`config.mk`:
```
export PLATFORM = asap7
export DESIGN_NAME = sha256_msg_sequencer
export DESIGN_NICKNAME = d
export VERILOG_FILES = /design/src/rtl/sha256_msg_sequencer.sv
export SDC_FILE = /design/constraint.sdc
export NUM_CORES = 2
export LEC_CHECK = 0
export BUFFER_PORTS_ARGS = -buffer_cell BUFx2_ASAP7_75t_R
export CAP_MARGIN = 25
export CORE_MARGIN = 2
export CORE_UTILIZATION = 45
export CORNER = BC
export CTS_BUF_LIST = BUFx8_ASAP7_75t_R
export CTS_CLUSTER_DIAMETER = 50
export DETAILED_ROUTE_END_ITERATION = 12
export PLACE_DENSITY = 0.74
export RECOVER_POWER = 100
export SYNTH_ARGS = -nofsm -noshare
export SYNTH_HDL_FRONTEND = slang
export SYNTH_SLANG_ARGS = --single-unit
```
`constraint.sdc`:
```
# times in ps, capacitances in fF
create_clock -name clk -period 590 [get_ports clk]
set_clock_uncertainty 5 [all_clocks]
set_input_delay 147.5 -clock clk [delete_from_list [all_inputs] [get_ports clk]]
set_output_delay 147.5 -clock clk [all_outputs]
set_load 5 [all_outputs]
```
`src/rtl/sha256_msg_sequencer.sv`:
```
// sha256_msg_sequencer: pads a byte-counted word stream, loads 16-word
// blocks into a Sha256 core and streams the 8-word digest back out.
module sha256_msg_sequencer #(
  parameter int LEN_W   = 64,
  parameter int TIMEOUT = 255
) (
  input  logic        clk,
  input  logic        rst_n,
  input  logic        in_valid,
  output logic        in_ready,
  input  logic [31:0] in_data,
  input  logic        in_last,
  input  logic [1:0]  in_bytes,
  output logic        dig_valid,
  input  logic        dig_ready,
  output logic [31:0] dig_data,
  output logic        dig_last,
  output logic        busy,
  output logic        err_timeout,
  output logic        core_rst_n,
  output logic        core_calcu_en,
  output logic [31:0] core_word,
  input  logic        core_calcu_rdy,
  output logic        core_read_en,
  input  logic [31:0] core_word_out
);
  typedef enum logic [3:0] {
    S_IDLE, S_CRST, S_FILL, S_LOAD, S_WAIT,
    S_PAD, S_READ, S_OUT, S_ABRT
  } state_t;

  state_t             state_q, state_d;
  logic [31:0]        buf_q [16];
  logic [31:0]        buf_d [16];
  logic [31:0]        dig_buf_q [8];
  logic [31:0]        dig_buf_d [8];
  logic [4:0]         idx_q, idx_d;
  logic [LEN_W-1:0]   len_q, len_d;
  logic               padded_q, padded_d;
  logic               len_done_q, len_done_d;
  logic               pend_q, pend_d;
  logic [15:0]        cnt_q, cnt_d;
  logic [2:0]         k_q, k_d;
  logic               err_q, err_d;
  logic               in_ready_q, in_ready_d;
  logic               dig_valid_q, dig_valid_d;
  logic [31:0]        dig_data_q, dig_data_d;
  logic               dig_last_q, dig_last_d;
  logic               busy_q, busy_d;
  logic               crst_n_q, crst_n_d;
  logic               cen_q, cen_d;
  logic [31:0]        cword_q, cword_d;
  logic               rden_q, rden_d;
  logic [31:0]        word;
  logic [4:0]         mark;
  logic [63:0]        len64;

  always_comb begin
    state_d    = state_q;
    buf_d      = buf_q;
    dig_buf_d  = dig_buf_q;
    idx_d      = idx_q;
    len_d      = len_q;
    padded_d   = padded_q;
    len_done_d = len_done_q;
    pend_d     = pend_q;
    cnt_d      = cnt_q;
    k_d        = k_q;
    err_d      = err_q;
    word       = '0;
    mark       = '0;
    len64      = '0;
    unique case (state_q)
      S_IDLE: if (in_valid) begin
        state_d    = S_CRST;
        cnt_d      = '0;
        err_d      = 1'b0;
        idx_d      = '0;
        len_d      = '0;
        padded_d   = 1'b0;
        len_done_d = 1'b0;
        pend_d     = 1'b0;
      end
      S_CRST, S_ABRT: begin
        cnt_d = cnt_q + 16'd1;
        if (cnt_q == 16'd1) begin
          cnt_d   = '0;
          state_d = (state_q == S_CRST) ? S_FILL : S_IDLE;
        end
      end
      S_FILL: if (in_valid) begin
        idx_d = idx_q + 5'd1;
        len_d = len_q + LEN_W'(32);
        mark  = idx_q + 5'd1;
        word  = in_data;
        if (in_last && in_bytes != 2'd0) begin
          len_d = len_q + LEN_W'({in_bytes, 3'b000});
          mark  = idx_q;
          unique case (in_bytes)
            2'd1:    word = {in_data[31:24], 24'h800000};
            2'd2:    word = {in_data[31:16], 16'h8000};
            default: word = {in_data[31:8], 8'h80};
          endcase
        end
        buf_d[idx_q[3:0]] = word;
        if (in_last) begin
          padded_d = 1'b1;
          for (int i = 0; i < 16; i++)
            if (5'(i) > idx_q) buf_d[i] = '0;
          // a full final word in slot 15 pushes the marker into the next block
          if (in_bytes == 2'd0) begin
            if (idx_q == 5'd15) pend_d = 1'b1;
            else buf_d[idx_q[3:0] + 4'd1] = 32'h8000_0000;
          end
          len64      = 64'(len_d);
          len_done_d = (mark <= 5'd13);
          if (mark <= 5'd13) begin
            buf_d[14] = len64[63:32];
            buf_d[15] = len64[31:0];
          end
          state_d = S_LOAD;
          cnt_d   = '0;
        end else if (idx_q == 5'd15) begin
          state_d = S_LOAD;
          cnt_d   = '0;
        end
      end
      S_LOAD: begin
        cnt_d = cnt_q + 16'd1;
        if (cnt_q == 16'd15) begin
          cnt_d   = '0;
          state_d = S_WAIT;
        end
      end
      S_WAIT: begin
        cnt_d = cnt_q + 16'd1;
        if (cnt_q != 16'd0 && core_calcu_rdy) begin
          cnt_d = '0;
          if (!padded_q) begin
            state_d = S_FILL;
            idx_d   = '0;
          end else if (!len_done_q) begin
            state_d = S_PAD;
          end else begin
            state_d = S_READ;
          end
        end else if (cnt_q == 16'(TIMEOUT)) begin
          err_d   = 1'b1;
          cnt_d   = '0;
          state_d = S_ABRT;
        end
      end
      S_PAD: begin
        for (int i = 0; i < 16; i++) buf_d[i] = '0;
        if (pend_q) buf_d[0] = 32'h8000_0000;
        len64      = 64'(len_q);
        buf_d[14]  = len64[63:32];
        buf_d[15]  = len64[31:0];
        len_done_d = 1'b1;
        pend_d     = 1'b0;
        cnt_d      = '0;
        state_d    = S_LOAD;
      end
      S_READ: begin
        cnt_d = cnt_q + 16'd1;
        if (cnt_q != 16'd0)
          dig_buf_d[cnt_q[2:0] - 3'd1] = core_word_out;
        if (cnt_q == 16'd8) begin
          cnt_d   = '0;
          k_d     = '0;
          state_d = S_OUT;
        end
      end
      S_OUT: if (dig_ready) begin
        k_d = k_q + 3'd1;
        if (k_q == 3'd7) state_d = S_IDLE;
      end
      default: state_d = S_IDLE;
    endcase

    in_ready_d  = (state_d == S_FILL);
    busy_d      = (state_d != S_IDLE);
    crst_n_d    = !(state_d == S_CRST || state_d == S_ABRT);
    cen_d       = (state_d == S_LOAD);
    cword_d     = cen_d ? buf_d[cnt_d[3:0]] : '0;
    rden_d      = (state_d == S_READ) && (cnt_d < 16'd8);
    dig_valid_d = (state_d == S_OUT);
    dig_data_d  = dig_valid_d ? dig_buf_d[k_d] : '0;
    dig_last_d  = dig_valid_d && (k_d == 3'd7);
  end

  always_ff @(posedge clk or negedge rst_n) begin
    if (!rst_n) begin
      state_q     <= S_IDLE;
      buf_q       <= '{default: '0};
      dig_buf_q   <= '{default: '0};
      idx_q       <= '0;
      len_q       <= '0;
      padded_q    <= 1'b0;
      len_done_q  <= 1'b0;
      pend_q      <= 1'b0;
      cnt_q       <= '0;
      k_q         <= '0;
      err_q       <= 1'b0;
      in_ready_q  <= 1'b0;
      dig_valid_q <= 1'b0;
      dig_data_q  <= '0;
      dig_last_q  <= 1'b0;
      busy_q      <= 1'b0;
      crst_n_q    <= 1'b0;
      cen_q       <= 1'b0;
      cword_q     <= '0;
      rden_q      <= 1'b0;
    end else begin
      state_q     <= state_d;
      buf_q       <= buf_d;
      dig_buf_q   <= dig_buf_d;
      idx_q       <= idx_d;
      len_q       <= len_d;
      padded_q    <= padded_d;
      len_done_q  <= len_done_d;
      pend_q      <= pend_d;
      cnt_q       <= cnt_d;
      k_q         <= k_d;
      err_q       <= err_d;
      in_ready_q  <= in_ready_d;
      dig_valid_q <= dig_valid_d;
      dig_data_q  <= dig_data_d;
      dig_last_q  <= dig_last_d;
      busy_q      <= busy_d;
      crst_n_q    <= crst_n_d;
      cen_q       <= cen_d;
      cword_q     <= cword_d;
      rden_q      <= rden_d;
    end
  end

  assign in_ready      = in_ready_q;
  assign dig_valid     = dig_valid_q;
  assign dig_data      = dig_data_q;
  assign dig_last      = dig_last_q;
  assign busy          = busy_q;
  assign err_timeout   = err_q;
  assign core_rst_n    = crst_n_q;
  assign core_calcu_en = cen_q;
  assign core_word     = cword_q;
  assign core_read_en  = rden_q;
endmodule

```
==> impl_metrics.ini <==
[clock_tree]
postCtsHoldBufs = 0
clock_path_buffers = 3
clkTransAtPathRegs_ps = 12
clock_latency_ps = 83
post-cts-setup-buffers = 0
cts_tree = built
numCtsBuffers = 102
cts_root_buffer = BUFx8
clock_sinks = 932
cts_max_level = 3
ctsResizeCount = 0

[layout]
final_cell_mix = 932 x DFFASRHQNx1, 932 x TIEHIx1, 612 x OA21x2
final_cells = 6150
nNetsFinal = 5770
fin_util_pct = 49.2
area_growth_pct = 8.37
diodes = 0
stdcell_area_sq_um = 813
drive_gt1_share_pct = 30.4

[synthesis]
yosysUniqueCellTypes = 42
yosys.area.top_type = DFFASRHQNx1
synthCells = 4889
synth_comb_area_leader = compound AO/OA/AOI/OAI gates
yosys.area.top_type_share_pct = 47.1
async_flop_share_pct = 100
synthXorXnorAreaFrac_pct = 0.513
yosys.area_share.simple_pct = 14.7
synth.area.top_cells = DFFASRHQNx1 47%, OAI22x1 8.5%, OA21x2 8.3%, BUFx2 4.8%, NAND2x1 4.3%
syn_area_per_cell_sq_um = 0.153
yosys.area_share.adder_pct = 0.0272
ys_ff_latch = 932
synth_ff_type = DFFASRHQNx1
synth-compound-area-share_pct = 31.3
synth_area_sq_um = 750
yosysSeqAreaShare_pct = 47.1
yosysWarningCount = 1

[routing]
wl_per_cell_um = 3.54
num_vias = 57392
via_per_inst = 9.33
firstDrtPassIters = 5
ant_nets = 0
drt_iter0_drc = 1898
drc = 0
routed_wl_um = 21700
topRoutingLayerUsed = M7
wl_m3_um = 10700
route.m4.wl_um = 3730
wirelength_m2_um = 6620

[placed_design]
pre_cts_ws_ps = 42.3
dpl_cell_area_sq_um = 790
hpwl_um = 13900
gp_congestion = 0.638
io_buffers = 143
dp_cells = 5969

[sta]
period_share_pct = 92.0
clock.fmax_mhz = 1840
relSlewSlack_pct = -70.4
rsz0062_at_grt = false
tns_ps = 0
hold_viol = 0
setup_violations = 0
slew_viol_final = 663
worstMarginPinSlew_ps = 545
fin_crit_ps = 543
fin_ws_ps = 47.2

[worst_setup_path]
cp.required_ps = 658
crit_chain = AND3x1, NAND2x2, AND2x2, AOI21x1, BUFx2, OAI22x1, OR2x2, OA211x2, OR3x1, AO33x2
start_kind = flip-flop
crit_path_end_kind = flip-flop
cp_data_arrival_time_ps = 611
path_class = reg -> reg
cp_max_fo = 31
critPathMaxStageDelay_ps = 79
crit_slowest_cell = BUFx2

[pwr]
ir_drop_mv = 5.49
p_leak_nw = 387
power_density_mw_per_mm2 = 11100

[outcome]
outcome = finished, violations left
violations = max-capacitance violations, max-slew violations

[grt]
grt.overflow.total = 0
grt_pass1_vias = 48422
grt_max_degree = 108
grt_use_total_pct = 12.4
grt_pass1_wl_um = 31100

[floorplan]
top_level_ports = 144
rows = 150
core_sq_mm = 0.00165
die_y_um = 44.8
die-area_sq_mm = 0.00201
die_w_um = 44.8
start_util_pct = 45.4

[hold_path]
min_path_type = reg -> reg

[job]
max_cap_viol_count = 10
## metal layers
layer,up-vias,GRT usage [%]
M1,18365,-
M2,32212,28.6
M3,6154,25.1
M4,632,4.76
M5,25,2.44
M6,4,0
M7,-,0
## worst paths after layout
| path | start | end | slack (ps) | cells after the start |
|---|---|---|---|---|
| setup / recovery | state_q[2] | core_word[30] | 47 | 10 |
| hold / removal | buf_q[147] | buf_q[147] | 32 | 1 |
| setup reg to reg | state_q[2] | core_word[30] | 47 | 10 |
| hold reg to reg | buf_q[147] | buf_q[147] | 32 | 1 |
| max in group asynchronous | rst_n | buf_q[211] | 236 | 2 |
| min in group asynchronous | rst_n | buf_q[26] | 74 | 1 |
## metrics by stage
stage,hold WS (ps),power [mW]
after detailed placement,31.3,7.05
after global placement,31.0,7.03
after floorplan,30.2,6.32
after CTS,31.5,8.86
final,31.6,8.99
after global routing,31.7,9.18
## logic make-up after synthesis
group                    after synthesis
XOR/XNOR                              24
flip-flops                           932
AND/OR/NAND/NOR                     1219
AO/OA/AOI/OAI                       1958
buffers and inverters                754
other                                  1
adder cells (fa/ha/maj)                1
## cell type report
type | count | area (sq um)
tap | 376 | 11.0
tie | 932 | 40.8
clock inverter | 60 | 3.83
fill | 7917 | 838
sequential | 932 | 353
clock buffer | 121 | 21.2
multi-input combinational | 3202 | 349
timing repair buffer | 284 | 23.4
inverter | 243 | 10.7
## critical path, delay by kind of cell (launching register included)
kind	cells	cell delay, ps
AND/OR/NAND/NOR	5	215
AO/OA/AOI/OAI	4	103
flip-flops	1	77
buffers and inverters	1	79
## Yosys cell counts (all sizes together) (5+ instances only)
cell type / count
OA22: 30
OA31: 25
BUF: 511
NOR2: 60
OR5: 16
OAI21: 71
OA21: 612
NOR3: 11
AO22: 29
OR4: 79
AOI22: 6
AO211: 7
AND2: 168
OR2: 205
NAND2: 369
OA211: 215
INV: 243
AO221: 70
AOI21: 45
OAI22: 436
AOI211: 7
AO33: 13
DFFASRHQN: 932
AND4: 32
OR3: 210
AO31: 15
AO222: 5
XNOR2: 20
AND3: 61
AO32: 88
OA222: 5
AO21: 272
## where the power goes
group	leakage, nW	switching (mW)	internal (mW)
sequential	94.2	0.249	1.99
clock	20.2	0.885	0.954
combinational	273	2.63	2.28
total	387	3.77	5.22
## state kept, by name, summed over array words and instances, names as in the netlist, 3 cells and up
| name | cells |
|---|---|
| len_q | 61 |
| buf_q | 512 |
| dig_buf_q | 256 |
| core_word | 32 |
| dig_data | 32 |
| state_q | 4 |
| cnt_q | 16 |
| k_q | 3 |
| idx_q | 5 |
Note: power is estimated with default switching activity, not from simulation.
